==> src/rtl/bcd_count_ctrl_if.sv <==
// Command, status and counter-control bundle between the front-panel logic,
// the two-digit BCD counter datapath and bcd_count_ctrl.
interface bcd_count_ctrl_if;
  logic       start;
  logic       stop;
  logic       clr;
  logic       preset_we;
  logic [7:0] preset_val;
  logic [3:0] q_hi;
  logic [3:0] q_lo;
  logic       cnt_ld_n;
  logic       cnt_ep;
  logic       cnt_et;
  logic [7:0] cnt_d;
  logic       running;
  logic       wrap;
  logic       err;

  modport master (
    output start, stop, clr, preset_we, preset_val, q_hi, q_lo,
    input  cnt_ld_n, cnt_ep, cnt_et, cnt_d, running, wrap, err
  );

  modport slave (
    input  start, stop, clr, preset_we, preset_val, q_hi, q_lo,
    output cnt_ld_n, cnt_ep, cnt_et, cnt_d, running, wrap, err
  );
endinterface

==> src/rtl/bcd_count_ctrl.sv <==
// Sequencing controller for two cascaded 74160-style decade counters: turns
// start/stop/clr/preset pulses into LD/EP/ET/D and enforces modulus MOD_N.
module bcd_count_ctrl #(
  parameter int unsigned MOD_N     = 60,
  parameter bit          WRAP_STOP = 1'b0
) (
  input logic             clk_i,
  input logic             rst_i,
  bcd_count_ctrl_if.slave bus
);

  localparam int unsigned T     = MOD_N - 1;
  localparam logic [7:0]  T_BCD = {4'(T / 10), 4'(T % 10)};

  typedef enum logic [2:0] {
    S_IDLE  = 3'd0,
    S_LOAD  = 3'd1,
    S_RUN   = 3'd2,
    S_PAUSE = 3'd3,
    S_DONE  = 3'd4
  } state_t;

  function automatic logic bcd_ok(input logic [7:0] v);
    return (v[7:4] <= 4'd9) && (v[3:0] <= 4'd9);
  endfunction

  state_t     state_q, state_d;
  logic [7:0] ld_data_q, ld_data_d;
  logic       ret_run_q, ret_run_d;
  logic       err_q, err_d;

  logic [7:0] q_s;
  logic       at_term_s;
  logic       preset_ok_s;
  logic       cnt_ld_n_s, cnt_ep_s, cnt_et_s, wrap_s;
  logic [7:0] cnt_d_s;

  // Packed BCD with legal nibbles orders like a plain unsigned byte.
  assign q_s         = {bus.q_hi, bus.q_lo};
  assign at_term_s   = !bcd_ok(q_s) || (q_s >= T_BCD);
  assign preset_ok_s = bcd_ok(bus.preset_val) && (bus.preset_val <= T_BCD);

  // Next-state decode: clr > preset_we > stop > start, else autonomous moves.
  always_comb begin
    state_d   = state_q;
    ld_data_d = ld_data_q;
    ret_run_d = ret_run_q;
    err_d     = 1'b0;
    if (bus.clr) begin
      ld_data_d = 8'h00;
      ret_run_d = (state_q == S_RUN);
      state_d   = S_LOAD;
    end else if (bus.preset_we && (state_q != S_DONE)) begin
      if (preset_ok_s) begin
        ld_data_d = bus.preset_val;
        ret_run_d = (state_q == S_RUN);
        state_d   = S_LOAD;
      end else begin
        err_d = 1'b1;
      end
    end else if (bus.stop && (state_q == S_RUN)) begin
      state_d = S_PAUSE;
    end else if (bus.start && ((state_q == S_IDLE) || (state_q == S_PAUSE))) begin
      state_d = S_RUN;
    end else if (bus.start && (state_q == S_DONE)) begin
      ld_data_d = 8'h00;
      ret_run_d = 1'b1;
      state_d   = S_LOAD;
    end else begin
      case (state_q)
        S_LOAD: state_d = ret_run_q ? S_RUN : S_PAUSE;
        S_RUN: begin
          if (at_term_s && WRAP_STOP) begin
            state_d = S_DONE;
          end else begin
            state_d = S_RUN;
          end
        end
        default: state_d = state_q;
      endcase
    end
  end

  // Controller state; reset abandons any LOAD in progress.
  always_ff @(posedge clk_i or posedge rst_i) begin
    if (rst_i) begin
      state_q   <= S_IDLE;
      ld_data_q <= 8'h00;
      ret_run_q <= 1'b0;
      err_q     <= 1'b0;
    end else begin
      state_q   <= state_d;
      ld_data_q <= ld_data_d;
      ret_run_q <= ret_run_d;
      err_q     <= err_d;
    end
  end

  // Counter controls depend only on state, ld_data and the present count.
  always_comb begin
    cnt_ld_n_s = 1'b1;
    cnt_ep_s   = 1'b0;
    cnt_et_s   = 1'b0;
    cnt_d_s    = 8'h00;
    wrap_s     = 1'b0;
    case (state_q)
      S_LOAD: begin
        cnt_ld_n_s = 1'b0;
        cnt_d_s    = ld_data_q;
      end
      S_RUN: begin
        if (at_term_s) begin
          wrap_s = 1'b1;
          if (!WRAP_STOP) begin
            cnt_ld_n_s = 1'b0;
          end else begin
            cnt_ld_n_s = 1'b1;
          end
        end else begin
          cnt_ep_s = 1'b1;
          cnt_et_s = 1'b1;
        end
      end
      default: cnt_ld_n_s = 1'b1;
    endcase
  end

  assign bus.cnt_ld_n = cnt_ld_n_s;
  assign bus.cnt_ep   = cnt_ep_s;
  assign bus.cnt_et   = cnt_et_s;
  assign bus.cnt_d    = cnt_d_s;
  assign bus.wrap     = wrap_s;
  assign bus.running  = (state_q == S_RUN);
  assign bus.err      = err_q;

endmodule

==> src/flat_wrapper.sv <==
// flat-port wrapper written by rule: the top's interface ports become plain ports
module bcd_count_ctrl_flat 
#(
  parameter int unsigned MOD_N     = 60,
  parameter bit          WRAP_STOP = 1'b0
)
  (clk_i, rst_i, bus_start, bus_stop, bus_clr, bus_preset_we, bus_preset_val, bus_q_hi, bus_q_lo, bus_cnt_ld_n, bus_cnt_ep, bus_cnt_et, bus_cnt_d, bus_running, bus_wrap, bus_err);
  bcd_count_ctrl_if bus_i ();
  input logic clk_i;
  input logic rst_i;
  input wire logic [$bits(bus_i.start)-1:0] bus_start;
  input wire logic [$bits(bus_i.stop)-1:0] bus_stop;
  input wire logic [$bits(bus_i.clr)-1:0] bus_clr;
  input wire logic [$bits(bus_i.preset_we)-1:0] bus_preset_we;
  input wire logic [$bits(bus_i.preset_val)-1:0] bus_preset_val;
  input wire logic [$bits(bus_i.q_hi)-1:0] bus_q_hi;
  input wire logic [$bits(bus_i.q_lo)-1:0] bus_q_lo;
  output wire logic [$bits(bus_i.cnt_ld_n)-1:0] bus_cnt_ld_n;
  output wire logic [$bits(bus_i.cnt_ep)-1:0] bus_cnt_ep;
  output wire logic [$bits(bus_i.cnt_et)-1:0] bus_cnt_et;
  output wire logic [$bits(bus_i.cnt_d)-1:0] bus_cnt_d;
  output wire logic [$bits(bus_i.running)-1:0] bus_running;
  output wire logic [$bits(bus_i.wrap)-1:0] bus_wrap;
  output wire logic [$bits(bus_i.err)-1:0] bus_err;
  assign bus_i.start = bus_start;
  assign bus_i.stop = bus_stop;
  assign bus_i.clr = bus_clr;
  assign bus_i.preset_we = bus_preset_we;
  assign bus_i.preset_val = bus_preset_val;
  assign bus_i.q_hi = bus_q_hi;
  assign bus_i.q_lo = bus_q_lo;
  assign bus_cnt_ld_n = bus_i.cnt_ld_n;
  assign bus_cnt_ep = bus_i.cnt_ep;
  assign bus_cnt_et = bus_i.cnt_et;
  assign bus_cnt_d = bus_i.cnt_d;
  assign bus_running = bus_i.running;
  assign bus_wrap = bus_i.wrap;
  assign bus_err = bus_i.err;
  bcd_count_ctrl #(.MOD_N(MOD_N), .WRAP_STOP(WRAP_STOP)) u_core (.clk_i(clk_i), .rst_i(rst_i), .bus(bus_i));
endmodule
==> config.mk <==
export PLATFORM = ihp-sg13g2
export DESIGN_NAME = bcd_count_ctrl_flat
export DESIGN_NICKNAME = d
export VERILOG_FILES = /design/src/rtl/bcd_count_ctrl_if.sv /design/src/rtl/bcd_count_ctrl.sv /design/src/flat_wrapper.sv
export SDC_FILE = /design/constraint.sdc
export NUM_CORES = 1
export LEC_CHECK = 0
export ABC_AREA = 1
export BUFFER_PORTS_ARGS = -buffer_cell sg13g2_buf_2
export CORE_AREA = 22 22 85 88
export DETAILED_ROUTE_END_ITERATION = 10
export DIE_AREA = 0 0 107 110
export GPL_TIMING_DRIVEN = 0
export PLACE_DENSITY = 0.7
export REMOVE_ABC_BUFFERS = 1
export SLEW_MARGIN = 40
export SYNTH_ARGS = -nofsm -noshare
export SYNTH_HDL_FRONTEND = slang
export SYNTH_SLANG_ARGS = --single-unit
==> constraint.sdc <==
create_clock -name clk_i -period 0.8 [get_ports clk_i]
set_clock_uncertainty 0.15 [all_clocks]
set_input_delay 0.16 -clock clk_i [delete_from_list [all_inputs] [get_ports clk_i]]
set_output_delay 0.16 -clock clk_i [all_outputs]
set_load 0.02 [all_outputs]
==> impl_metrics.yaml, run 1 <==
setup_path:
  critPathKind: "reg -> out"
  cp_cell_sequence: "inv_4, nor2_2, and3_2, buf_8"
  worst-path-buf-inv: 2
  cp-end-kind: "output port"
  critical_path.top_delay_family: "simple AND/OR/NAND/NOR gates"
  cp_slowest_stage_delay_ns: 0.23
  cp_slowest_cell: "sg13g2_dfrbpq_2"
  critPathArrivalTime_ns: 0.77
  critPathRequiredTime_ns: 0.49
  critical_path_depth: 4
  crit_path_max_fanout: 3
  setup.worst_path.start_class: "flip-flop"
  rr_worst_depth: 10
synth:
  area_fraction_in_compound_gates_after_synthesis_pct: 3.949
  post_synth_xor_area_fraction_pct: 0
  yosysUniqueCellTypes: 17
  synthesis.area_per_instance_um2: 13.13
  post_synth_and_or_nand_nor_area_fraction_pct: 44.57
  synth-warning-count: 1
  total_standard_cell_area_after_synthesis_um2: 1286
  postSynthRegisterBits: 12
  largest_family_of_logic_cells_by_synthesized_area: "simple AND/OR/NAND/NOR gates"
  yosysSeqAreaShare_pct: 45.70
  synthCells: 98
  post_synth_mux_area_share_pct: 0
cells_and_area:
  synthToLayoutAreaGrowth_pct: 67.84
  layoutNonFillerInstCount: 155
  antenna_cells_inserted: 0
  layout_cell_share_with_drive_strength_beyond_1_pct: 61.94
  nNetsFinal: 179
sta:
  final_critical_path_required_period_ns: 1.077
  fmaxAchievable_mhz: 928.8
  setup_ws_ns: -0.2766
  setup_repair_after_global_routing_missed_its_margin: "true"
  slew_limit_headroom_pct: 90.78
  final_count_of_pins_violating_max_slew: 0
  fraction_of_the_cycle_the_final_worst_path_needs_pct: 134.6
  worst_pin_slew_ns: 0.2311
  max_fanout_violation_count: 0
  final_hold_viol_count: 1
  hold_slack_ns: -0.005054
  setup_viol: 17
floorplan:
  io_pins: 36
  area_inside_the_core_boundary_um2: 4041
  floorplan.initialDensity_pct: 31.84
  floorplan.die_area_um2: 11770
  die_height_um: 110
  die_span_in_x_um: 107
  row_count: 17
  well_tap_count: 0
worst_hold_path:
  hold_path_class: "in -> reg"
  worstHoldPathCells: 3
power:
  power.density_cell_area_nw_per_um2: 688.9
  power_leakage_uw: 0.1357
  worst_ir_drop_vdd_uv: 4092
routing:
  route.detailed.vias_per_inst: 4.981
  finalWirelength_um: 3703
  metal3_length_um: 1364
  metal4_wirelength_um: 99
  detail_route.wirelength.metal2_um: 2238
  dr_total_vias: 772
  drcViolationCount: 0
  first_pass_iters: 4
  first_iter_violations: 61
  post_drt_wl_per_cell_um: 23.89
  ant_nets_after_route: 0
clocking:
  clk_transition_reported_paths_ns: 0.08
  worst_skew_pair.late_latency_ns: 0.18
  cts-buffers-inserted: 3
  tritoncts_num_sinks: 12
  max-clock-path-buffers: 2
  cts-htree-levels: 1
  tritoncts: "done"
  cts_root_buf: "sg13g2_buf_2"
placement:
  placed_cells_incl_taps: 134
  place.gp.congestion: 0.4954
  io_buffers: 35
  placement.setup.worst_slack_ns: -0.3602
  post-dp-hpwl_um: 2665
outcome:
  outcome: "finished, violations left"
  failed_checks: "hold timing, setup timing"
global_route:
  grt_usage_pct: 4.106
  maximum_number_of_pins_on_one_net_before_global_route_repair: 9
  grt-ovfl-total: 0
  number_of_global_route_vias_before_repair: 769
  grt_first_pass_wirelength_um: 5155
  grt_antenna_before_repair: 0
flow_run:
  max_cap_viol_count: 0
per-stage QoR:
step	area, µm²	total power, µW	setup TNS, ns	hold slack [ns]	utilization (%)
after CTS	1923	1401	-3.757	0.0001551	47.60
after global placement	1582	1113	-5.029	0.1161	39.16
final	2159	1487	-3.728	-0.005054	53.44
after floorplan	1265	1015	-1.884	0.1042	-
after global routing	2159	1551	-4.742	-0.01665	53.44
after detailed placement	1604	1127	-4.992	0.1199	39.69
cells in the final DEF, fill, tap and decap left out:
master / n
sg13g2_buf_2: 35
sg13g2_nand2_2: 24
sg13g2_nand2_1: 15
sg13g2_dfrbpq_1: 10
sg13g2_nor2_2: 9
sg13g2_buf_8: 8
sg13g2_buf_1: 8
sg13g2_nor2b_2: 6
sg13g2_nor2_1: 6
sg13g2_dlygate4sd3_1: 5
sg13g2_inv_1: 4
sg13g2_nand3_1: 4
sg13g2_inv_2: 3
sg13g2_a21oi_2: 3
sg13g2_nor2b_1: 3
sg13g2_nand2b_1: 2
sg13g2_buf_16: 2
sg13g2_dfrbpq_2: 2
sg13g2_inv_4: 1
sg13g2_inv_8: 1
sg13g2_a21oi_1: 1
sg13g2_o21ai_1: 1
sg13g2_and3_2: 1
sg13g2_buf_4: 1
power by group:
| group | internal [µW] | total (µW) | switching, µW |
|---|---|---|---|
| sequential | 856 | 876 | 19.5 |
| combinational | 217 | 410 | 192 |
| clock | 75.3 | 202 | 126 |
logic make-up after synthesis:
logic type	Yosys count
AO/OA/AOI/OAI	5
AND/OR/NAND/NOR	70
buffers and inverters	11
flip-flops	12
final timing paths:
| check | from | to | slack (ns) |
|---|---|---|---|
| max | u_core.state_q[1] | bus_cnt_et | -0.28 |
| min | bus_preset_val[5] | u_core.ld_data_q[5] | -0.005 |
| max reg2reg | u_core.state_q[1] | u_core.state_q[0] | -0.19 |
| min reg2reg | u_core.ld_data_q[7] | u_core.ld_data_q[7] | 0.15 |
| max in group asynchronous | rst_i | u_core.ld_data_q[1] | 0.17 |
| min in group asynchronous | rst_i | u_core.state_q[1] | 0.19 |
worst min-delay path, stage by stage:
cell            delay (ns)
sg13g2_buf_2          0.07
sg13g2_nand2_2        0.04
sg13g2_nand2_2        0.03
cells in the mapped netlist:
master	number	area share, %
sg13g2_a21oi_1	3	2.1
sg13g2_a21oi_2	1	1.1
sg13g2_and3_1	1	0.99
sg13g2_buf_1	1	0.56
sg13g2_buf_4	1	1.1
sg13g2_dfrbpq_1	12	46
sg13g2_inv_1	7	3.0
sg13g2_inv_2	2	1.1
sg13g2_nand2_1	36	20
sg13g2_nand2_2	3	2.5
sg13g2_nand2b_1	2	1.4
sg13g2_nand3_1	4	2.8
sg13g2_nor2_1	10	5.6
sg13g2_nor2_2	5	4.2
sg13g2_nor2b_1	8	5.6
sg13g2_nor2b_2	1	0.99
sg13g2_o21ai_1	1	0.71
metal layers:
layer,track usage [%],share of wire [%]
Metal2,11.48,60
Metal3,5.605,37
Metal4,0,2.7
Metal5,0,0
state kept, by name, summed over array words and instances, names as in the netlist:
| name | cells |
|---|---|
| u_core.bus.err | 1 |
| u_core.ld_data_q | 8 |
| u_core.ret_run_q | 1 |
| u_core.state_q | 2 |
what timing repair did:
action	in CTS	in global routing
pin swaps	12	11
hold buffers	3	2
setup buffers	7	6
endpoints found under the setup margin	22	23
endpoints found under the hold margin	3	2
resized for setup	32	24
cell type report:
type	count	area [µm²]
clock buffers	3	27.22
flip-flops and latches	12	591.5
multi-input cells	75	743.9
repair buffers	56	723.9
inverters	9	72.58
fillers	238	1882
Power figures use the tool's default switching activity.
==> run 2: changes to the inputs <==
Settings changed: BUFFER_PORTS_ARGS -buffer_cell sg13g2_buf_2 to -buffer_cell sg13g2_buf_1, SETUP_SLACK_MARGIN set to 0.15.
==> run 2 against run 1 <==
Against the previous run:
- the flow still finishes with violations (hold timing, setup timing)
- global-route usage stayed put
- clock power down 5%
- worst hold slack better by 0.0014 ns
- final cell count shrank 1.3%
- register-to-register slack hardly changed
- total power shrank 0.73%
- count of clock-buffer cells in the layout did not move
- fmax grew 1.4%
- critical path type is now in -> out
- critical endpoint unchanged
- largest cell class unchanged
==> impl_metrics.yaml, run 2 (synthesis results as in run 1) <==
worst_hold_path:
  hold_path_class: "in -> reg"
  worstHoldPathCells: 3
  hold-path-endpoint: "u_core.ld_data_q[4]"
  hold_path.startpoint: "bus_preset_val[4]"
global_route:
  number_of_global_route_vias_before_repair: 793
  gr-max-usage-layer: "Metal2"
  grt_usage_pct: 4.106
  use_metal3_pct: 5.701
  maximum_number_of_pins_on_one_net_before_global_route_repair: 9
  grt_antenna_before_repair: 0
  grt-ovfl-total: 0
  grt_first_pass_wirelength_um: 5191
  gr_layer_usage_metal4_pct: 0.4902
  grt_util_metal2_pct: 10.87
power:
  power_share_of_the_combinational_group_pct: 27.4
  p_int_uw: 1151
  power.density_cell_area_nw_per_um2: 681.6
  switchingPower_uw: 325.4
  seq_power_share_pct: 59.6
  power_uw: 1477
  clkPwrFrac_pct: 13.0
  power_leakage_uw: 0.1372
  worst_ir_drop_vdd_uv: 6559
  switching_share_pct: 22.04
placement:
  placement.setup.worst_slack_ns: -0.3224
  place.gp.congestion: 0.4964
  detailed_place.area_um2: 1540
  post-dp-hpwl_um: 2609
  io_buffers: 35
outcome:
  outcome: "finished, violations left"
  failed_checks: "hold timing, setup timing"
sta:
  setup_ws_ns: -0.2619
  slew_limit_headroom_pct: 95.28
  setup_repair_after_global_routing_missed_its_margin: "true"
  fraction_of_the_cycle_the_final_worst_path_needs_pct: 132.7
  worst_pin_slew_ns: 0.1183
  max_fanout_violation_count: 0
  final_critical_path_required_period_ns: 1.062
  setup_viol: 22
  fmaxAchievable_mhz: 941.7
  hold_slack_ns: -0.003614
  final_hold_viol_count: 2
  final_count_of_pins_violating_max_slew: 0
routing:
  detail_route.wirelength.metal2_um: 2114
  first_pass_iters: 4
  dr_total_vias: 774
  post_drt_wl_per_cell_um: 24.04
  metal4_wirelength_um: 183
  drcViolationCount: 0
  first_iter_violations: 42
  metal3_length_um: 1380
  finalWirelength_um: 3678
  ant_nets_after_route: 0
  route.detailed.vias_per_inst: 5.059
clocking:
  clk_transition_reported_paths_ns: 0.07
  worst_skew_pair.late_latency_ns: 0.16
  cts_root_buf: "sg13g2_buf_2"
  cts-htree-levels: 1
  cts-buffers-inserted: 3
  tritoncts_num_sinks: 12
  max-clock-path-buffers: 2
  tritoncts: "done"
cells_and_area:
  layout.core_utilization_pct: 53.61
  layout_cell_share_with_drive_strength_beyond_1_pct: 54.90
  fin_area_um2: 2166
  final_common_cell: "sg13g2_nand2_2"
  nNetsFinal: 177
  registers.top_by_ff_count: "u_core.ld_data_q"
  antenna_cells_inserted: 0
  largest_register_ff_count: 8
  synthToLayoutAreaGrowth_pct: 68.41
  reg_top3: "u_core.ld_data_q: 8 flops, u_core.state_q: 2 flops"
  fillers: 231
  most-common-layout-cells: "25 x sg13g2_nand2_2, 24 x sg13g2_buf_1, 18 x sg13g2_buf_2, 14 x sg13g2_nand2_1, 12 x sg13g2_buf_8"
floorplan:
  die_height_um: 110
  floorplan.initialDensity_pct: 31.84
  io_pins: 36
  area_inside_the_core_boundary_um2: 4041
  well_tap_count: 0
  die_span_in_x_um: 107
  row_count: 17
  floorplan.die_area_um2: 11770
setup_path:
  cp_slowest_cell: "sg13g2_and3_2"
  setup.worst_path.start_class: "input port"
  cp_cell_sequence: "buf_1, o21ai_1, nor2b_2, and3_2, buf_8"
  r2r-start: "u_core.state_q[1]"
  setup.reg_to_reg.worst_slack_ns: -0.20
  timing.rr.end: "u_core.state_q[0]"
  rr_worst_depth: 9
  critPathKind: "in -> out"
  critPathRequiredTime_ns: 0.49
  cp_slowest_stage_delay_ns: 0.18
  crit_path_max_fanout: 2
  critPathArrivalTime_ns: 0.75
  cp-end-kind: "output port"
flow_run:
  max_cap_viol_count: 0
run 2: cell types whose count changed in the layout (fill, tap and decap cells not counted), moves of 2 or more:
cell	change
sg13g2_buf_1	+16
sg13g2_buf_2	-17
sg13g2_buf_8	+4
sg13g2_dlygate4sd3_1	-5
sg13g2_inv_2	-2
sg13g2_inv_4	+2
run 2: routing by layer:
layer | share of wire [%] | vias to the layer above
Metal1 | - | 416
Metal2 | 57 | 335
Metal3 | 38 | 23
Metal4 | 5.0 | 0
Metal5 | 0 | -
run 2: layout make-up:
cell class	instances	area (µm²)	share of cell area [%]
Clock buffer	3	27.22	1.256
Sequential cell	12	591.5	27.30
Inverter	9	67.13	3.099
Multi-Input combinational cell	75	751.2	34.67
Timing Repair Buffer	54	729.4	33.67
run 2: worst max-delay path by stage:
stage / slack, ns / endpoint / cells past startpoint / start
2_1_floorplan: -0.21 / bus_cnt_ld_n / 4 / bus_q_lo[1]
3_3_place_gp: -0.30 / u_core.state_q[0] / 8 / u_core.state_q[1]
3_5_place_dp: -0.32 / u_core.state_q[0] / 9 / u_core.state_q[1]
4_1_cts: -0.25 / bus_cnt_et / 5 / bus_q_lo[2]
5_1_grt: -0.30 / bus_cnt_ld_n / 5 / u_core.state_q[1]
6_report: -0.26 / bus_cnt_et / 5 / bus_q_lo[1]
run 2: through the flow:
step,cells,TNS (ns),hold slack (ns)
4_1_cts,146,-3.628,-0.004959
3_3_place_gp,131,-5.254,0.1160
6_report,153,-3.607,-0.003614
3_5_place_dp,134,-5.197,0.1352
5_1_grt,153,-4.513,-0.005672
2_1_floorplan,96,-1.884,0.1042
run 2: what timing repair did:
item,CTS,global route
setup endpoints to repair,33,26
pin swaps,11,22
setup buffers,9,7
gates resized for setup,47,38
endpoints found under the hold margin,1,2
run 2: power by group through the flow:
stage	clock [µW]	sequential (µW)	combinational, µW
finish	192	880	405
detailed placement	0	884	221
global route	210	880	436
CTS	192	876	319
global placement	0	883	210
floorplan	0	881	134
run 2: worst max-delay path: cells and delay by family:
kind                   cells  cell delay [ns]
buffers and inverters      2             0.15
and+or+nand+nor            2             0.34
AOI/OAI and AO/OA          1             0.11
==> run 3: changes to the inputs <==
--- a/config.mk
+++ b/config.mk
@@ -13,5 +13,4 @@
 export GPL_TIMING_DRIVEN = 0
 export PLACE_DENSITY = 0.7
-export REMOVE_ABC_BUFFERS = 1
 export SETUP_SLACK_MARGIN = 0.15
 export SLEW_MARGIN = 40
==> constraint.sdc (replaced) <==
create_clock -name clk_i -period 0.8 [get_ports clk_i]
set_clock_uncertainty 0.15 [all_clocks]
set_input_delay 0.12 -clock clk_i [delete_from_list [all_inputs] [get_ports clk_i]]
set_output_delay 0.12 -clock clk_i [all_outputs]
set_load 0.02 [all_outputs]
==> run 3 against run 2 <==
Against the previous run:
- the run still ends with hold timing, setup timing unresolved
- non-clock buffer count rose by 2
- critical path depth rose by 1
- first-iteration DRC count fell by 29%
- fmax rose by 0.14%
- sequential power fell by 0.7%
- worst setup slack improved by 0.0015 ns
==> impl_metrics.yaml, run 3 (synthesis results as in run 1) <==
power:
  clkPwrFrac_pct: 13.8
  seq_power_share_pct: 56.3
  switchingPower_uw: 335.9
  switching_share_pct: 21.65
  power.density_cell_area_nw_per_um2: 684.5
  power_leakage_uw: 0.1360
  worst_ir_drop_vdd_uv: 4184
  power_share_of_the_combinational_group_pct: 29.9
  p_int_uw: 1215
setup_path:
  critical_path.top_delay_family: "buffers and inverters"
  critPathRequiredTime_ns: 0.53
  cp-end-kind: "output port"
  crit_top_cell: "sg13g2_buf_8"
  cp_cell_sequence: "inv_4, nand2_2, buf_8, buf_16, nor2b_2, buf_8"
  crit_path_max_fanout: 8
  cp_slowest_cell: "sg13g2_dfrbpq_2"
  cp_slowest_stage_delay_ns: 0.21
  critPathKind: "reg -> out"
  critPathArrivalTime_ns: 0.79
  worst-path-buf-inv: 4
  setup.worst_path.start_class: "flip-flop"
cells_and_area:
  synthToLayoutAreaGrowth_pct: 76.16
  layoutNonFillerInstCount: 156
  layout.core_utilization_pct: 56.08
  fillers: 221
  reg_top3: "u_core.ld_data_q: 8 flops, u_core.state_q: 2 flops"
  registers.top_by_ff_count: "u_core.ld_data_q"
  antenna_cells_inserted: 0
  most-common-layout-cells: "27 x sg13g2_buf_1, 20 x sg13g2_nand2_1, 19 x sg13g2_nand2_2, 19 x sg13g2_buf_8, 11 x sg13g2_buf_2"
  fin_area_um2: 2266
  final_common_cell: "sg13g2_buf_1"
  largest_register_ff_count: 8
  layout_cell_share_with_drive_strength_beyond_1_pct: 50.00
  nNetsFinal: 179
floorplan:
  well_tap_count: 0
  floorplan.initialDensity_pct: 31.84
  die_height_um: 110
  floorplan.die_area_um2: 11770
  io_pins: 36
  area_inside_the_core_boundary_um2: 4041
  die_span_in_x_um: 107
  row_count: 17
routing:
  metal3_length_um: 1086
  dr_total_vias: 750
  post_drt_wl_per_cell_um: 22.03
  route.detailed.vias_per_inst: 4.808
  ant_nets_after_route: 0
  detail_route.wirelength.metal2_um: 2328
  first_pass_iters: 4
  drcViolationCount: 0
  finalWirelength_um: 3436
  first_iter_violations: 30
  metal4_wirelength_um: 21
clocking:
  cts_root_buf: "sg13g2_buf_2"
  clk_transition_reported_paths_ns: 0.08
  tritoncts: "done"
  max-clock-path-buffers: 2
  cts-buffers-inserted: 3
  worst_skew_pair.late_latency_ns: 0.16
  cts-htree-levels: 1
  tritoncts_num_sinks: 12
global_route:
  grt_antenna_before_repair: 0
  maximum_number_of_pins_on_one_net_before_global_route_repair: 9
  number_of_global_route_vias_before_repair: 768
  grt-ovfl-total: 0
  grt_usage_pct: 4.052
  grt_first_pass_wirelength_um: 5148
sta:
  final_hold_viol_count: 6
  final_critical_path_required_period_ns: 1.060
  hold_slack_ns: -0.04896
  slew_limit_headroom_pct: 90.94
  fin_tns_setup_ns: -3.572
  fmaxAchievable_mhz: 943.1
  setup_ws_ns: -0.2604
  worst_pin_slew_ns: 0.2271
  setup_repair_after_global_routing_missed_its_margin: "true"
  max_fanout_violation_count: 0
  setup_viol: 16
  final_count_of_pins_violating_max_slew: 0
  fraction_of_the_cycle_the_final_worst_path_needs_pct: 132.5
worst_hold_path:
  hold_path_class: "in -> reg"
flow_run:
  max_cap_viol_count: 0
outcome:
  outcome: "finished, violations left"
  failed_checks: "hold timing, setup timing"
synth:
  synth_fp_nets: 120
placement:
  detailed_place.area_um2: 1635
  placement.setup.worst_slack_ns: -0.4151
  placed_cells_incl_taps: 136
  post-dp-hpwl_um: 2615
  io_buffers: 35
  place.gp.congestion: 0.4756
-- run 3: cell types whose count changed in the layout (fill, tap and decap cells not counted), sizes merged --
cell  before  now
buf       57   60
-- run 3: metrics by stage --
stage | hold slack (ns) | total power (µW)
3_5_place_dp | 0.1343 | 1149
2_1_floorplan | 0.06734 | 1058
3_3_place_gp | 0.1295 | 1135
6_report | -0.04896 | 1551
5_1_grt | -0.05430 | 1614
4_1_cts | -0.04328 | 1485
-- run 3: final cells by class --
type,count,area [µm²],area share [%]
Timing Repair Buffer,54,798.3,35.23
Multi-Input combinational cell,75,733.0,32.35
Sequential cell,12,591.5,26.10
Inverter,9,61.69,2.722
Buffer,2,47.17,2.082
Clock buffer,4,34.47,1.521
-- run 3: per-layer routing --
layer   share of wire (%)  up-vias  global-route usage [%]
Metal5                  0        -                       0
Metal4               0.61        0                       0
Metal3                 32        6                   5.032
Metal2                 68      319                   11.97
Metal1                  -      425                       -
-- run 3: what timing repair did --
item	in CTS	in global routing
endpoints found under the hold margin	7	6
resized for setup	41	27
pin swaps	10	10
setup buffers	10	6
setup endpoints to repair	25	26
-- run 3: final timing paths --
check,cells past startpoint,startpoint,end,slack (ns)
min in group asynchronous,3,rst_i,u_core.ld_data_q[4],0.15
max in group asynchronous,3,rst_i,u_core.ld_data_q[3],0.22
worst min register to register,2,u_core.ld_data_q[5],u_core.ld_data_q[5],0.16
worst min-delay path,3,bus_preset_val[6],u_core.ld_data_q[6],-0.05
worst max register to register,10,u_core.state_q[1],u_core.state_q[0],-0.23
worst max-delay path,6,u_core.state_q[1],bus_cnt_d[3],-0.26
-- run 3: power groups by stage --
stage | sequential [µW] | combinational (µW) | clock [µW]
after global routing | 873 | 498 | 243
final | 874 | 463 | 214
after global placement | 885 | 250 | 0
after detailed placement | 886 | 263 | 0
after CTS | 873 | 391 | 221
after floorplan | 884 | 174 | 0
-- run 3: worst reg2reg max path: stages (launching register included) --
cell and delay (ns):
sg13g2_dfrbpq_2 0.21, sg13g2_inv_4 0.03, sg13g2_nand2_2 0.06, sg13g2_buf_8 0.09
sg13g2_buf_16 0.08, sg13g2_buf_1 0.07, sg13g2_nand2_2 0.03, sg13g2_nand2b_1 0.06
sg13g2_nand2_1 0.04, sg13g2_nand2_1 0.05, sg13g2_nand2_1 0.03
